`src/rtl/router_pkg.sv`:
```
// Shared router definitions: byte width default, packet FIFO write-FSM
// state encoding and the wrapping pointer increment.
package router_pkg;

  localparam int UWIDTH_DEF = 8;

  typedef enum logic [1:0] {
    W_IDLE = 2'd0,
    W_FILL = 2'd1,
    W_DROP = 2'd2
  } wstate_t;

  // Increment a slot pointer, wrapping from 'last' back to zero so that
  // non-power-of-two depths work.
  function automatic logic [7:0] ptr_inc_wrap(input logic [7:0] ptr,
                                              input logic [7:0] last);
    return (ptr == last) ? 8'd0 : ptr + 8'd1;
  endfunction

endpackage

```
`src/rtl/packet_fifo_mem.sv`:
```
// Packet slot storage: DEPTH slots of WIDTH bytes plus a per-slot
// last-byte index. Synchronous write, asynchronous read; contents are
// never cleared.
module packet_fifo_mem
  import router_pkg::*;
#(
  parameter int DEPTH     = 3,
  parameter int WIDTH     = 11,
  parameter int UWIDTH    = UWIDTH_DEF,
  parameter int PTR_SZ    = 2,
  parameter int PTR_IN_SZ = 4
) (
  input  logic                 clk,
  input  logic                 i_wr_en,
  input  logic [PTR_SZ-1:0]    i_waddr,
  input  logic [PTR_IN_SZ-1:0] i_widx,
  input  logic [UWIDTH-1:0]    i_wdata,
  input  logic                 i_len_en,
  input  logic [PTR_IN_SZ-1:0] i_len,
  input  logic [PTR_SZ-1:0]    i_raddr,
  input  logic [PTR_IN_SZ-1:0] i_ridx,
  output logic [UWIDTH-1:0]    o_rdata,
  output logic [PTR_IN_SZ-1:0] o_rlen
);

  logic [UWIDTH-1:0]    r_mem [DEPTH][WIDTH];
  logic [PTR_IN_SZ-1:0] r_len [DEPTH];

  // Byte and length writes on the rising edge
  always_ff @(posedge clk) begin
    if (i_wr_en) r_mem[i_waddr][i_widx] <= i_wdata;
    if (i_len_en) r_len[i_waddr] <= i_len;
  end

  assign o_rdata = r_mem[i_raddr][i_ridx];
  assign o_rlen  = r_len[i_raddr];

endmodule

```
`src/rtl/packet_fifo.sv`:
```
// Packet FIFO for router ports: whole packets become readable only once
// their last byte commits; over-length and aborted packets are dropped.
module packet_fifo
  import router_pkg::*;
#(
  parameter int DEPTH     = 3,
  parameter int WIDTH     = 11,
  parameter int UWIDTH    = UWIDTH_DEF,
  parameter int PTR_SZ    = 2,
  parameter int PTR_IN_SZ = 4
) (
  input  logic              clk,
  input  logic              rst,
  input  logic              wr_valid,
  output logic              wr_ready,
  input  logic [UWIDTH-1:0] wr_data,
  input  logic              wr_last,
  input  logic              wr_abort,
  output logic              rd_valid,
  input  logic              rd_ready,
  output logic [UWIDTH-1:0] rd_data,
  output logic              rd_last,
  output logic [PTR_SZ:0]   count,
  output logic              full,
  output logic              empty,
  output logic              drop
);

  localparam logic [PTR_SZ:0]    L_DEPTH     = (PTR_SZ+1)'(DEPTH);
  localparam logic [PTR_SZ-1:0]  L_LAST_SLOT = PTR_SZ'(DEPTH - 1);
  localparam logic [PTR_IN_SZ-1:0] L_LAST_IDX = PTR_IN_SZ'(WIDTH - 1);

  wstate_t              r_state;
  logic [PTR_SZ-1:0]    r_waddr, r_raddr;
  logic [PTR_IN_SZ-1:0] r_waddr_in, r_raddr_in;
  logic [PTR_SZ:0]      r_count;
  logic                 r_drop;

  logic                 w_wr_acc, w_abort, w_store, w_commit, w_release;
  logic [UWIDTH-1:0]    w_rdata;
  logic [PTR_IN_SZ-1:0] w_rlen;
  logic [PTR_SZ-1:0]    w_waddr_nxt, w_raddr_nxt;

  assign full  = (r_count == L_DEPTH);
  assign empty = (r_count == '0);
  assign count = r_count;
  assign drop  = r_drop;

  // A slot is only reserved once W_FILL is entered, so only W_IDLE can stall
  assign wr_ready = !rst && ((r_state == W_IDLE) ? !full : 1'b1);
  assign w_wr_acc = wr_valid && wr_ready;
  assign w_abort  = (r_state == W_FILL) && wr_abort;
  assign w_store  = w_wr_acc && !w_abort && (r_state != W_DROP);
  assign w_commit = w_store && wr_last;

  assign rd_valid  = !rst && !empty;
  assign rd_data   = w_rdata;
  assign rd_last   = (r_raddr_in == w_rlen);
  assign w_release = rd_valid && rd_ready && rd_last;

  assign w_waddr_nxt = PTR_SZ'(ptr_inc_wrap(8'(r_waddr), 8'(L_LAST_SLOT)));
  assign w_raddr_nxt = PTR_SZ'(ptr_inc_wrap(8'(r_raddr), 8'(L_LAST_SLOT)));

  packet_fifo_mem #(
    .DEPTH    (DEPTH),
    .WIDTH    (WIDTH),
    .UWIDTH   (UWIDTH),
    .PTR_SZ   (PTR_SZ),
    .PTR_IN_SZ(PTR_IN_SZ)
  ) u_mem (
    .clk     (clk),
    .i_wr_en (w_store),
    .i_waddr (r_waddr),
    .i_widx  (r_waddr_in),
    .i_wdata (wr_data),
    .i_len_en(w_commit),
    .i_len   (r_waddr_in),
    .i_raddr (r_raddr),
    .i_ridx  (r_raddr_in),
    .o_rdata (w_rdata),
    .o_rlen  (w_rlen)
  );

  // Write FSM: fill a slot, commit on last, drop on overflow or abort
  always_ff @(posedge clk) begin
    if (rst) begin
      r_state    <= W_IDLE;
      r_waddr    <= '0;
      r_waddr_in <= '0;
      r_drop     <= 1'b0;
    end else begin
      r_drop <= 1'b0;
      case (r_state)
        W_IDLE: begin
          if (w_store) begin
            if (wr_last) begin
              r_waddr <= w_waddr_nxt;
            end else begin
              r_waddr_in <= PTR_IN_SZ'(1);
              r_state    <= W_FILL;
            end
          end
        end
        W_FILL: begin
          if (w_abort) begin
            r_waddr_in <= '0;
            r_drop     <= 1'b1;
            r_state    <= W_IDLE;
          end else if (w_store) begin
            if (wr_last) begin
              r_waddr    <= w_waddr_nxt;
              r_waddr_in <= '0;
              r_state    <= W_IDLE;
            end else if (r_waddr_in == L_LAST_IDX) begin
              r_waddr_in <= '0;
              r_drop     <= 1'b1;
              r_state    <= W_DROP;
            end else begin
              r_waddr_in <= r_waddr_in + 1'b1;
            end
          end
        end
        W_DROP: begin
          if (w_wr_acc && wr_last) r_state <= W_IDLE;
        end
        default: r_state <= W_IDLE;
      endcase
    end
  end

  // Read pointers and committed-packet count
  always_ff @(posedge clk) begin
    if (rst) begin
      r_raddr    <= '0;
      r_raddr_in <= '0;
      r_count    <= '0;
    end else begin
      if (rd_valid && rd_ready) begin
        if (rd_last) begin
          r_raddr_in <= '0;
          r_raddr    <= w_raddr_nxt;
        end else begin
          r_raddr_in <= r_raddr_in + 1'b1;
        end
      end
      case ({w_commit, w_release})
        2'b10:   r_count <= r_count + 1'b1;
        2'b01:   r_count <= r_count - 1'b1;
        default: r_count <= r_count;
      endcase
    end
  end

  a_count_range: assert property (@(posedge clk) disable iff (rst) r_count <= L_DEPTH);

endmodule
```
`config.mk`:
```
export PLATFORM = ihp-sg13g2
export DESIGN_NAME = packet_fifo
export DESIGN_NICKNAME = d
export VERILOG_FILES = /design/src/rtl/router_pkg.sv /design/src/rtl/packet_fifo_mem.sv /design/src/rtl/packet_fifo.sv
export SDC_FILE = /design/constraint.sdc
export NUM_CORES = 1
export LEC_CHECK = 0
export ABC_AREA = 1
export BUFFER_PORTS_ARGS = -buffer_cell sg13g2_buf_4
export CORE_MARGIN = 25
export CORE_UTILIZATION = 35
export DETAILED_ROUTE_END_ITERATION = 7
export PLACE_DENSITY_LB_ADDON = 0.15
export SYNTH_ARGS = -nofsm -noshare
export SYNTH_HDL_FRONTEND = slang
export SYNTH_SLANG_ARGS = --single-unit
```
`constraint.sdc`:
```
create_clock -name clk -period 1.6 [get_ports clk]
set_input_delay 0.32 -clock clk [delete_from_list [all_inputs] [get_ports clk]]
set_output_delay 0.32 -clock clk [all_outputs]
set_load 0.01 [all_outputs]
```
`ihp-sg13g2_excerpts/config.mk`:
```
# Some lines of ihp-sg13g2/config.mk
# The design's config.mk overrides what is set with ?=.
export DONT_USE_CELLS += \
sg13g2_lgcp_1 \
sg13g2_sighold \
sg13g2_slgcp_1 \
sg13g2_dfrbp_2
export CORE_MARGIN ?= 17.5
export PLACE_DENSITY ?= 0.65
export MIN_ROUTING_LAYER    ?= Metal2
export MAX_ROUTING_LAYER    ?= Metal5
```
`ihp-sg13g2_excerpts/tech.lef`:
```
# Some lines of ihp-sg13g2/lef/sg13g2_tech.lef
LAYER Metal2
  TYPE ROUTING ;
  DIRECTION VERTICAL ;
  PITCH 0.48 ;
  WIDTH 0.20 ;
END Metal2
LAYER Metal3
  TYPE ROUTING ;
  DIRECTION HORIZONTAL ;
  PITCH 0.42 ;
  WIDTH 0.20 ;
END Metal3
LAYER Metal4
  TYPE ROUTING ;
  DIRECTION VERTICAL ;
  PITCH 0.48 ;
  WIDTH 0.20 ;
END Metal4
LAYER Metal5
  TYPE ROUTING ;
  DIRECTION HORIZONTAL ;
  PITCH 0.42 ;
  WIDTH 0.20 ;
END Metal5
# Some lines of ihp-sg13g2/lef/sg13g2_stdcell.lef
SITE CoreSite
  CLASS CORE ;
  SIZE 0.48 BY 3.78 ;
END CoreSite
```
`ihp-sg13g2_excerpts/setRC.tcl`:
```
# Some lines of ihp-sg13g2/setRC.tcl
# kohm/um and pF/um, for estimates until the routed wires are extracted.
set_layer_rc -layer Metal2 -resistance 2.53519E-03 -capacitance 1.69121E-04
set_layer_rc -layer Metal3 -resistance 1.54329E-03 -capacitance 1.82832E-04
set_layer_rc -layer Metal4 -resistance 6.31424E-04 -capacitance 1.66454E-04
set_layer_rc -layer Metal5 -resistance 6.84051E-04 -capacitance 8.57431E-05
set_wire_rc -signal -resistance 2.07259E-03 -capacitance 1.73072E-04
set_wire_rc -clock -resistance 2.48603E-03 -capacitance 1.44812E-04
```
`ihp-sg13g2_excerpts/cells.lib`:
```
/* Excerpt of the cell library that the flow read, with its values unchanged. It holds, for a
   selection of cell families, the type with the most instances after synthesis. It also covers part
   of the worst setup path after layout. Some of that path's arcs have their delay table, with only
   the index points near the path's slews and loads. Of an arc's conditions, only those that set its
   delay on the path are kept. Further tables are examples, with their first few index points only.
   Other cells, attributes and tables are omitted. */
/* ihp-sg13g2/lib/sg13g2_stdcell_typ_1p20V_25C.lib */
library (sg13g2_stdcell_typ_1p20V_25C) {
  delay_model : table_lookup;
  capacitive_load_unit (1,pf);
  leakage_power_unit : "1pW";
  time_unit : "1ns";
  voltage_unit : "1V";
  nom_temperature : 25;
  nom_voltage : 1.2;
  operating_conditions (sg13g2_stdcell_typ_1p20V_25C) {
    process : 1;
    temperature : 25;
    voltage : 1.2;
  }
  power_lut_template (POWER_7x7ds1) {
    variable_1 : input_transition_time;
    variable_2 : total_output_net_capacitance;
  }
  lu_table_template (TIMING_DELAY_7x7ds1) {
    variable_1 : input_net_transition;
    variable_2 : total_output_net_capacitance;
  }
  power_lut_template (passive_POWER_7x1ds1) {
    variable_1 : input_transition_time;
  }
  cell (sg13g2_a22oi_1) {
    area : 10.8486;
    pin (Y) {
      direction : "output";
      function : "!((A1*A2)+(B1*B2))";
      timing () {
        related_pin : "B1";
        timing_sense : negative_unate;
        timing_type : combinational;
        when : "(A1 * !A2)";
        cell_fall (TIMING_DELAY_7x7ds1) {
          index_1 ("0.0186, 0.0966");
          index_2 ("0.001, 0.0234");
          values ( \
            "0.0392895, 0.132523", \
            "0.0650739, 0.169775" \
          );
        }
      }
    }
    pin (A1) {
      direction : "input";
      capacitance : 0.00310361;
      rise_capacitance : 0.00308057;
      fall_capacitance : 0.00312665;
    }
    pin (A2) {
      direction : "input";
      capacitance : 0.00309569;
      rise_capacitance : 0.00314706;
      fall_capacitance : 0.00304433;
    }
    pin (B1) {
      direction : "input";
      capacitance : 0.00303787;
      rise_capacitance : 0.00317505;
      fall_capacitance : 0.0029007;
    }
    pin (B2) {
      direction : "input";
      capacitance : 0.00301539;
      rise_capacitance : 0.00307879;
      fall_capacitance : 0.002952;
    }
  }
  cell (sg13g2_buf_16) {
    area : 45.36;
    pin (X) {
      direction : "output";
      function : "A";
      timing () {
        related_pin : "A";
        timing_sense : positive_unate;
        timing_type : combinational;
        cell_rise (TIMING_DELAY_7x7ds1) {
          index_1 ("0.0186, 0.0966, 0.174");
          index_2 ("0.001, 0.3744");
          values ( \
            "0.0559696, 0.129942", \
            "0.09361, 0.168776", \
            "0.118026, 0.195208" \
          );
        }
      }
    }
    pin (A) {
      direction : "input";
      capacitance : 0.0170499;
      rise_capacitance : 0.0173358;
      fall_capacitance : 0.016764;
    }
  }
  cell (sg13g2_dfrbpq_1) {
    area : 48.9888;
    cell_leakage_power : 510.516;
    pin (Q) {
      direction : "output";
      function : "IQ";
    }
    pin (CLK) {
      direction : "input";
      capacitance : 0.00276968;
      rise_capacitance : 0.00296935;
      fall_capacitance : 0.00253673;
      internal_power () {
        rise_power (passive_POWER_7x1ds1) {
          index_1 ("0.0186, 0.0966, 0.174");
          values ( \
            "0.0110468, 0.0106605, 0.0106869" \
          );
        }
      }
    }
    pin (D) {
      direction : "input";
      capacitance : 0.00141962;
      rise_capacitance : 0.00140953;
      fall_capacitance : 0.00142972;
    }
    pin (RESET_B) {
      direction : "input";
      capacitance : 0.00508666;
      rise_capacitance : 0.00509659;
      fall_capacitance : 0.00507838;
    }
    ff (IQ,IQN) {
      clear : "RESET_B'";
      clocked_on : "CLK";
      next_state : "D";
    }
  }
  cell (sg13g2_dfrbpq_2) {
    area : 50.8032;
    pin (Q) {
      direction : "output";
      function : "IQ";
      timing () {
        related_pin : "CLK";
        timing_sense : non_unate;
        timing_type : rising_edge;
        cell_rise (TIMING_DELAY_7x7ds1) {
          index_1 ("0.0186, 0.0966, 0.174");
          index_2 ("0.001, 0.0468, 0.078");
          values ( \
            "0.167479, 0.239245, 0.282804", \
            "0.205028, 0.276785, 0.320311", \
            "0.230715, 0.302456, 0.345941" \
          );
        }
      }
    }
    pin (CLK) {
      direction : "input";
      capacitance : 0.00277906;
      rise_capacitance : 0.00297907;
      fall_capacitance : 0.00254571;
    }
    pin (D) {
      direction : "input";
      capacitance : 0.00142328;
      rise_capacitance : 0.00141333;
      fall_capacitance : 0.00143324;
    }
    pin (RESET_B) {
      direction : "input";
      capacitance : 0.00513072;
      rise_capacitance : 0.00514108;
      fall_capacitance : 0.00512209;
    }
    ff (IQ,IQN) {
      clear : "RESET_B'";
      clocked_on : "CLK";
      next_state : "D";
    }
  }
  cell (sg13g2_inv_4) {
    area : 10.8864;
    pin (Y) {
      direction : "output";
      function : "!(A)";
      timing () {
        related_pin : "A";
        timing_sense : negative_unate;
        timing_type : combinational;
        cell_rise (TIMING_DELAY_7x7ds1) {
          index_1 ("0.0186, 0.0966");
          index_2 ("0.001, 0.0936");
          values ( \
            "0.01671, 0.0844096", \
            "0.031066, 0.126824" \
          );
        }
      }
    }
    pin (A) {
      direction : "input";
      capacitance : 0.0112211;
      rise_capacitance : 0.0114223;
      fall_capacitance : 0.0110198;
    }
  }
  cell (sg13g2_nand2_1) {
    area : 7.2576;
    cell_leakage_power : 81.2456;
    pin (Y) {
      direction : "output";
      function : "!(A*B)";
    }
    pin (A) {
      direction : "input";
      capacitance : 0.00288593;
      rise_capacitance : 0.00292764;
      fall_capacitance : 0.00284422;
    }
    pin (B) {
      direction : "input";
      capacitance : 0.00297812;
      rise_capacitance : 0.00309603;
      fall_capacitance : 0.0028602;
    }
  }
  cell (sg13g2_nand2_2) {
    area : 10.8864;
    pin (Y) {
      direction : "output";
      function : "!(A*B)";
      timing () {
        related_pin : "B";
        timing_sense : negative_unate;
        timing_type : combinational;
        cell_fall (TIMING_DELAY_7x7ds1) {
          index_1 ("0.0186, 0.0966");
          index_2 ("0.001, 0.0468");
          values ( \
            "0.0335398, 0.133185", \
            "0.0573555, 0.170153" \
          );
        }
      }
    }
    pin (A) {
      direction : "input";
      capacitance : 0.00559162;
      rise_capacitance : 0.00568422;
      fall_capacitance : 0.00549903;
    }
    pin (B) {
      direction : "input";
      capacitance : 0.00571313;
      rise_capacitance : 0.00595231;
      fall_capacitance : 0.00547395;
    }
  }
  cell (sg13g2_o21ai_1) {
    area : 9.072;
    cell_leakage_power : 126.64;
    pin (Y) {
      direction : "output";
      function : "!((A1+A2)*B1)";
      internal_power () {
        related_pin : "B1";
        rise_power (POWER_7x7ds1) {
          index_1 ("0.0186, 0.0966");
          index_2 ("0.001, 0.0234, 0.039");
          values ( \
            "0.00172614, 0.00224959, 0.00224182", \
            "0.00156982, 0.00200902, 0.00204874" \
          );
        }
      }
    }
    pin (A1) {
      direction : "input";
      capacitance : 0.00337155;
      rise_capacitance : 0.00346418;
      fall_capacitance : 0.00327892;
    }
    pin (A2) {
      direction : "input";
      capacitance : 0.0033406;
      rise_capacitance : 0.00352754;
      fall_capacitance : 0.00315366;
    }
    pin (B1) {
      direction : "input";
      capacitance : 0.00320963;
      rise_capacitance : 0.00329962;
      fall_capacitance : 0.00311964;
    }
  }
}
```
# Word level (Yosys, flattened, before mapping)
# Memories as Yosys holds them, arrays and structs flattened. A register that Yosys moved wholly into a read port is not among the register bits.
# Index checks and enable logic that the tools add are counted.
word_totals:
  ramBits: 276
  wordCells: 102
  rom_bits: 0
  latch_bits: 0
  register_bits: 18
  mem_count: 2
  out_inout_bits: 17
memory_table:
  columns: ["memory", "words", "word_bits", "rd", "rd_clocked_by_memory_dff", "wr", "line_no", "rtl"]
  rows:
  - ["u_mem.r_mem", 3, 88, 1, 1, 1, "packet_fifo_mem.sv:26", "logic [UWIDTH-1:0] r_mem [DEPTH][WIDTH];"]
  - ["u_mem.r_len", 3, 4, 1, 1, 1, "packet_fifo_mem.sv:27", "logic [PTR_IN_SZ-1:0] r_len [DEPTH];"]
op_classes:
  mux: 41
  magnitude_cmp: 3
  div_mod_pow: 0
  add_sub_neg: 6
  bitwise: 3
  reduce_logical: 24
  shifts: 0
  eq_ne: 16
  multipliers: 0
ops:
  columns: ["op", "count"]
  rows:
  - ["two-way mux 88 bit", 1]
  - ["binary-select mux 8 bit (select 4 bit)", 1]
  - ["demux 8 bit (select 4 bit)", 1]
  - ["two-way mux 2 bit", 16]
  - ["two-way mux 4 bit", 7]
  - ["two-way mux 8 bit", 3]
  - ["logical AND 1 bit", 11]
  - ["greater-or-equal comparator 5 bit, second input constant", 2]
  - ["!= test 2 bit, second input constant", 5]
  - ["inverter 4 -> 5 bit", 2]
  - ["adder 4 x 1 -> 4 bit, second input constant", 2]
  - ["== test 2 bit, second input constant", 4]
  - ["two-way mux 1 bit", 8]
  - ["case mux 4 bit (2 select lines)", 1]
  - ["case mux 2 bit (3 select lines)", 1]
  - ["case mux 3 bit (2 select lines)", 1]
  - ["less-than comparator 5 x 1 -> 1 bit, second input constant", 1]
  - ["AND reduction 5 bit", 1]
  - ["adder 2 x 1 -> 2 bit, second input constant", 2]
  - ["== test 2 x 1 -> 1 bit, second input constant", 2]
  - ["== test 4 bit", 1]
  - ["== test 4 bit, second input constant", 1]
  - ["logical NOT 1 bit", 4]
  - ["!= test 4 x 3 -> 1 bit, second input constant", 1]
  - ["other kinds (12)", 14]

# Longest topological paths before layout
depth:
  depth_word: 10
  ltp_mapped: 15

# Modules after synthesis
# A second synthesis with hierarchy kept.
hier_totals:
  cells_unflattened: 1780
  hier_area_um2: 27964.9
by_module_without_submodules:
  columns: ["mod", "seq_area_each_um2", "cells_each", "n_inst", "area_each_um2"]
  rows:
  - ["packet_fifo_mem", 13520.9, 1641, 1, 26019.9]
  - ["packet_fifo", 881.8, 139, 1, 1945.0]

# Least setup slack after synthesis
# OpenSTA, ideal clock, no wires.
synth_path:
  path_type: "reg2out"
  start: "register (tool-made name)"
  end: "output rd_data[2]"
  path_stages_with_launch: 10
  n_path_buf: 3
  arrival_time_ns: 1.063
  required_ns: 1.280
  setup_slack_ns: 0.217
  cell_sequence: "dfrbpq_1 -> inv_2 -> buf_2 -> buf_1 -> buf_1 -> o21ai_1 -> a21o_1 -> a21oi_1 -> o21ai_1 -> nand2_1"
synth_rtl:
  columns: ["element", "line_no", "rtl"]
  rows:
  - ["end: declaration", "packet_fifo.sv:21", "output logic [UWIDTH-1:0] rd_data,"]

# Worst setup path after layout
layout_path:
  start: "register r_raddr_in[1]"
  end: "output rd_data[2]"
layout_via:
  elab_chain_cells: 4
layout_rtl:
  columns: ["element", "line_no", "rtl"]
  rows:
  - ["start: declaration", "packet_fifo.sv:35", "logic [PTR_IN_SZ-1:0] r_waddr_in, r_raddr_in;"]
  - ["start signal: assignment", "packet_fifo.sv:143", "r_raddr_in <= r_raddr_in + 1'b1;"]
  - ["inverter 4 -> 5 bit (implied by the code)", "packet_fifo_mem.sv:35", "assign o_rdata = r_mem[i_raddr][i_ridx];"]
  - ["binary-select mux 8 bit (select 4 bit)", "packet_fifo_mem.sv:35", null]
  - ["two-way mux 8 bit (implied by the code) (2 in a row)", "packet_fifo_mem.sv:35", null]
# No other way between the ends. The select of a mux whose other input is x is not followed.

# The excerpt's cells in the synthesized netlist
synth_cells_by_type:
  columns: ["cell_type", "count", "total_area_um2"]
  rows:
  - ["nand2_1", 352, 2554.7]
  - ["o21ai_1", 321, 2912.1]
  - ["dfrbpq_1", 296, 14500.7]
  - ["a22oi_1", 46, 499.0]
  - ["nand2_2", 30, 326.6]
  - ["buf_16", 9, 408.2]
  - ["inv_4", 1, 10.9]
  - ["types not in the excerpt (24)", 524, 4808.2]
  - ["total", 1579, 26020.4]

# Worst setup path after layout, arc by arc
# Extracted parasitics: loads include the wires, and delays are computed at the effective capacitance, not at the whole load.
layout_path_start:
  path_type: "reg2out"
  launch_clock_arrival_ns: 0.3193
layout_path_arcs:
  columns: ["cell_type", "arc", "edges", "input_wire_delay_ns", "input_slew_ns", "fanout", "output_load_pF", "cell_delay_ns", "out_arrival_ns"]
  rows:
  - ["dfrbpq_2", "CLK->Q", "rise->rise", 0.0000, 0.0267, 4, 0.0206, 0.2020, 0.5212]
  - ["buf_2", "A->X", "rise->rise", 0.0003, 0.0539, 1, 0.0077, 0.0833, 0.6048]
  - ["nand2_2", "B->Y", "rise->fall", 0.0001, 0.0286, 2, 0.0154, 0.0685, 0.6733]
  - ["inv_4", "A->Y", "fall->rise", 0.0001, 0.0632, 2, 0.0208, 0.0428, 0.7162]
  - ["buf_16", "A->X", "rise->rise", 0.0002, 0.0350, 6, 0.0830, 0.0790, 0.7954]
  - ["buf_16", "A->X", "rise->rise", 0.0035, 0.0343, 7, 0.0438, 0.0718, 0.8707]
  - ["a22oi_1", "B1->Y", "rise->fall", 0.0010, 0.0250, 1, 0.0073, 0.0680, 0.9396]
  - ["nand3_1", "C->Y", "fall->rise", 0.0001, 0.0697, 1, 0.0055, 0.0659, 1.0057]
  - ["a21oi_1", "A1->Y", "rise->fall", 0.0001, 0.0503, 1, 0.0043, 0.0660, 1.0717]
  - ["o21ai_1", "A2->Y", "fall->rise", 0.0000, 0.0496, 1, 0.0141, 0.1636, 1.2354]
  - ["nand3b_1", "C->Y", "rise->fall", 0.0003, 0.1693, 1, 0.0191, 0.2220, 1.4577]
  - ["nand2_1", "A->Y", "fall->rise", 0.0006, 0.1933, 1, 0.0062, 0.0824, 1.5406]
  - ["buf_4", "A->X", "rise->rise", 0.0000, 0.0646, 1, 0.0165, 0.1081, 1.6488]
layout_capture:
  arrival_time_ns: 1.6492
  required_ns: 1.2800
  setup_slack_ns: -0.3692

==> impl_results.md <==
- Status: complete, but fails checks
- Failing checks: negative setup slack
- Seq/Total Area, Yosys: 0.557
- First-pass DRT Iterations: 5
- Num tapcells: 0
- H-tree depth: 3
- Synthesis Warnings: 1
- Worst R2R Setup Slack: -0.11 ns
- Die width: 323 µm
- DRC: 0
- Post-Layout Cell Count: 2118
- Core area: 0.0730 mm²
- Final worst setup slack: -0.369 ns
- Vias/cell: 5.72
- First-pass GRT wire length: 85900 µm
- Pin slew with the least headroom to its limit: 0.368 ns
- Req. time, crit path: 1.28 ns
- PwrDens: 621 mW/mm²
- Initial DRC count: 584
- Pins Over Slew Limit: 0
- VDD IR max: 15500 µV
- Final Hold Fails: 0
- Synth Cell Area: 0.0260 mm²
- Largest net degree at the start of global routing: 9
- Worst-path clk slew: 0.03 ns
- Initial Utilization: 0.356
- GRT overflow: 0
- GR Util Metal3: 0.124
- Metal4 Usage GRT: 0.000492
- F_max: 508 MHz
- Hold Crit Class: in -> reg
- Avg WL per Cell: 27.0 µm
- Critical path startpoint category: register
- Synth Instances: 1579
- Yosys reg bits: 296
- CTS Root Cell: buf_8
- Detailed placer's ending HPWL: 43900 µm
- Fin crit period: 1.97 ns
- Full die area: 0.104 mm²
- ANT nets after route: 0
- Area growth from synthesis to layout: 25.6%
- CTS max path bufs: 3
- I/O Buffers: 30
- Final setup fails: 10
- Vias in the first global route: 12300
- Fillers: 4471
- Routing usage on Metal2: 0.165
- Avg Inst Size Synth: 16.5 µm²
- WL final: 57200 µm
- Cell count after placement: 2022
- ANT cells: 0
- Final Cycle Share: 1.23
- CTS tree: built
- Initial antenna violation count: 1
- Worst skew pair latency: 0.32 ns
- Leak: 2690 nW
- RSZ-0062 raised after global routing: true
- Worst Hold Launch: rst
- Unique cell type count in the Yosys netlist: 31
- Endpoint class of the critical path: output port
- Die H: 323 µm
- Kind of critical path: reg -> out
- Total clock sinks: 296
- Final Core Density: 0.447
- Hold-fix buffers at CTS: 0
- Total GRT Usage: 0.0716
- Max-fanout violation count: 0
- Rel. slew slack: 0.853
- Vias: 12100
- Most frequent cells in the layout: nand2_1 (340), o21ai_1 (321), tiehi (296)
- Largest fanout on the critical path: 7
- Worst EP arrival: 1.65 ns
- Clock Skew: 0.0106 ns
- Share of layout cells above drive strength 1: 0.141
- Crit. Startpoint: r_raddr_in[1]
- Routability cong.: 0.500
- Max-cap violation count: 0
- Placement Setup Slack: -0.159 ns
- TritonCTS Buffers: 46
- Commonest non-fill, non-tap cell in the layout: nand2_1
- Global route hottest layer: Metal2
- Row count: 71
- # IOs: 31
- Nets: 2131
worst max-delay path: stages, from the launching register on:
cell and delay, ns:
dfrbpq_2 0.20, buf_2 0.08, nand2_2 0.07, inv_4 0.04, buf_16 0.08, buf_16 0.07, a22oi_1 0.07, nand3_1 0.07
a21oi_1 0.07, o21ai_1 0.16, nand3b_1 0.22, nand2_1 0.08, buf_4 0.11
kinds of logic after synthesis:
family                    after synthesis  synth area share
DFF                                   296             0.557
AOI/OAI and AO/OA                     468             0.170
xor gates and xnor gates                7           0.00390
other                                   1          0.000279
buffers and inverters                 187            0.0734
and+or+nand+nor                       620             0.195
per-layer routing:
metal | up-vias | wire, µm
Metal3 | 183 | 26900
Metal2 | 5560 | 29100
Metal4 | 3 | 1200
Metal5 | - | 11
Metal1 | 6369 | -
registers in the layout, summed over array words and instances (netlist names), named ones only:
signal       flops
u_mem.r_len     12
r_waddr_in       4
drop             1
r_waddr          2
r_raddr_in       4
count            3
r_raddr          2
u_mem.r_mem    264
r_state          2
worst paths after layout:
kind,endpoint,depth (start not counted)
max,rd_data[2],12
min,count[0],2
min reg2reg,u_mem.r_mem[0][18],2
max reg2reg,count[2],18
stage by stage:
| step | total power, mW | hold slack, ns | TNS (ns) | area [µm²] |
|---|---|---|---|---|
| final | 20.3 | 0.159 | -2.94 | 32700 |
| after global routing | 21.0 | 0.122 | -4.82 | 32700 |
| after CTS | 20.3 | 0.124 | -3.39 | 32200 |
| after detailed placement | 13.9 | 0.279 | -2.42 | 29700 |
| after global placement | 13.9 | 0.276 | -1.74 | 29700 |
| after floorplan | 12.5 | 0.265 | 0 | 28200 |
cells in the mapped netlist:
cell        n  area share
a21o_1     17      0.0083
a21oi_1    76       0.026
a21oi_2     1     0.00056
a221oi_1    7      0.0039
a22oi_1    46       0.019
and2_1      1     0.00035
and3_1      1     0.00049
buf_1      62       0.017
buf_16      9       0.016
buf_2      39       0.014
buf_4      27       0.015
buf_8       1     0.00091
dfrbpq_1  296        0.56
inv_1      43      0.0090
inv_2       5      0.0014
inv_4       1     0.00042
nand2_1   352       0.098
nand2_2    30       0.013
nand2b_1   58       0.020
nand3_1   108       0.038
nand3b_1    3      0.0015
nand4_1    10      0.0042
nor2_1     29      0.0081
nor2_2      8      0.0033
nor2b_1     4      0.0014
nor3_1     12      0.0042
nor3_2      3      0.0019
nor4_2      1     0.00084
o21ai_1   321        0.11
tiehi       1     0.00028
xnor2_1     7      0.0039
final cells by class:
cell class,count,area (µm²),share of cell area
multi-input cells,1095,9730,0.298
clock buffers,49,2030,0.0620
tie cells,296,2150,0.0657
flip-flops and latches,296,14500,0.444
inverters,49,303,0.00927
repair buffers,333,3960,0.121
timing repair:
action	4_1_cts	5_1_grt
cloned	0	0
resized for setup	49	36
pin swaps	27	23
setup endpoints to repair	22	170
setup buffers	27	30
hold endpoints to repair	0	0
power breakdown:
group,internal (mW),switching [mW]
Clock,4.03,2.24
Sequential,10.9,0.262
Combinational,1.24,1.59
Note: power is estimated with default switching activity, not from simulation.
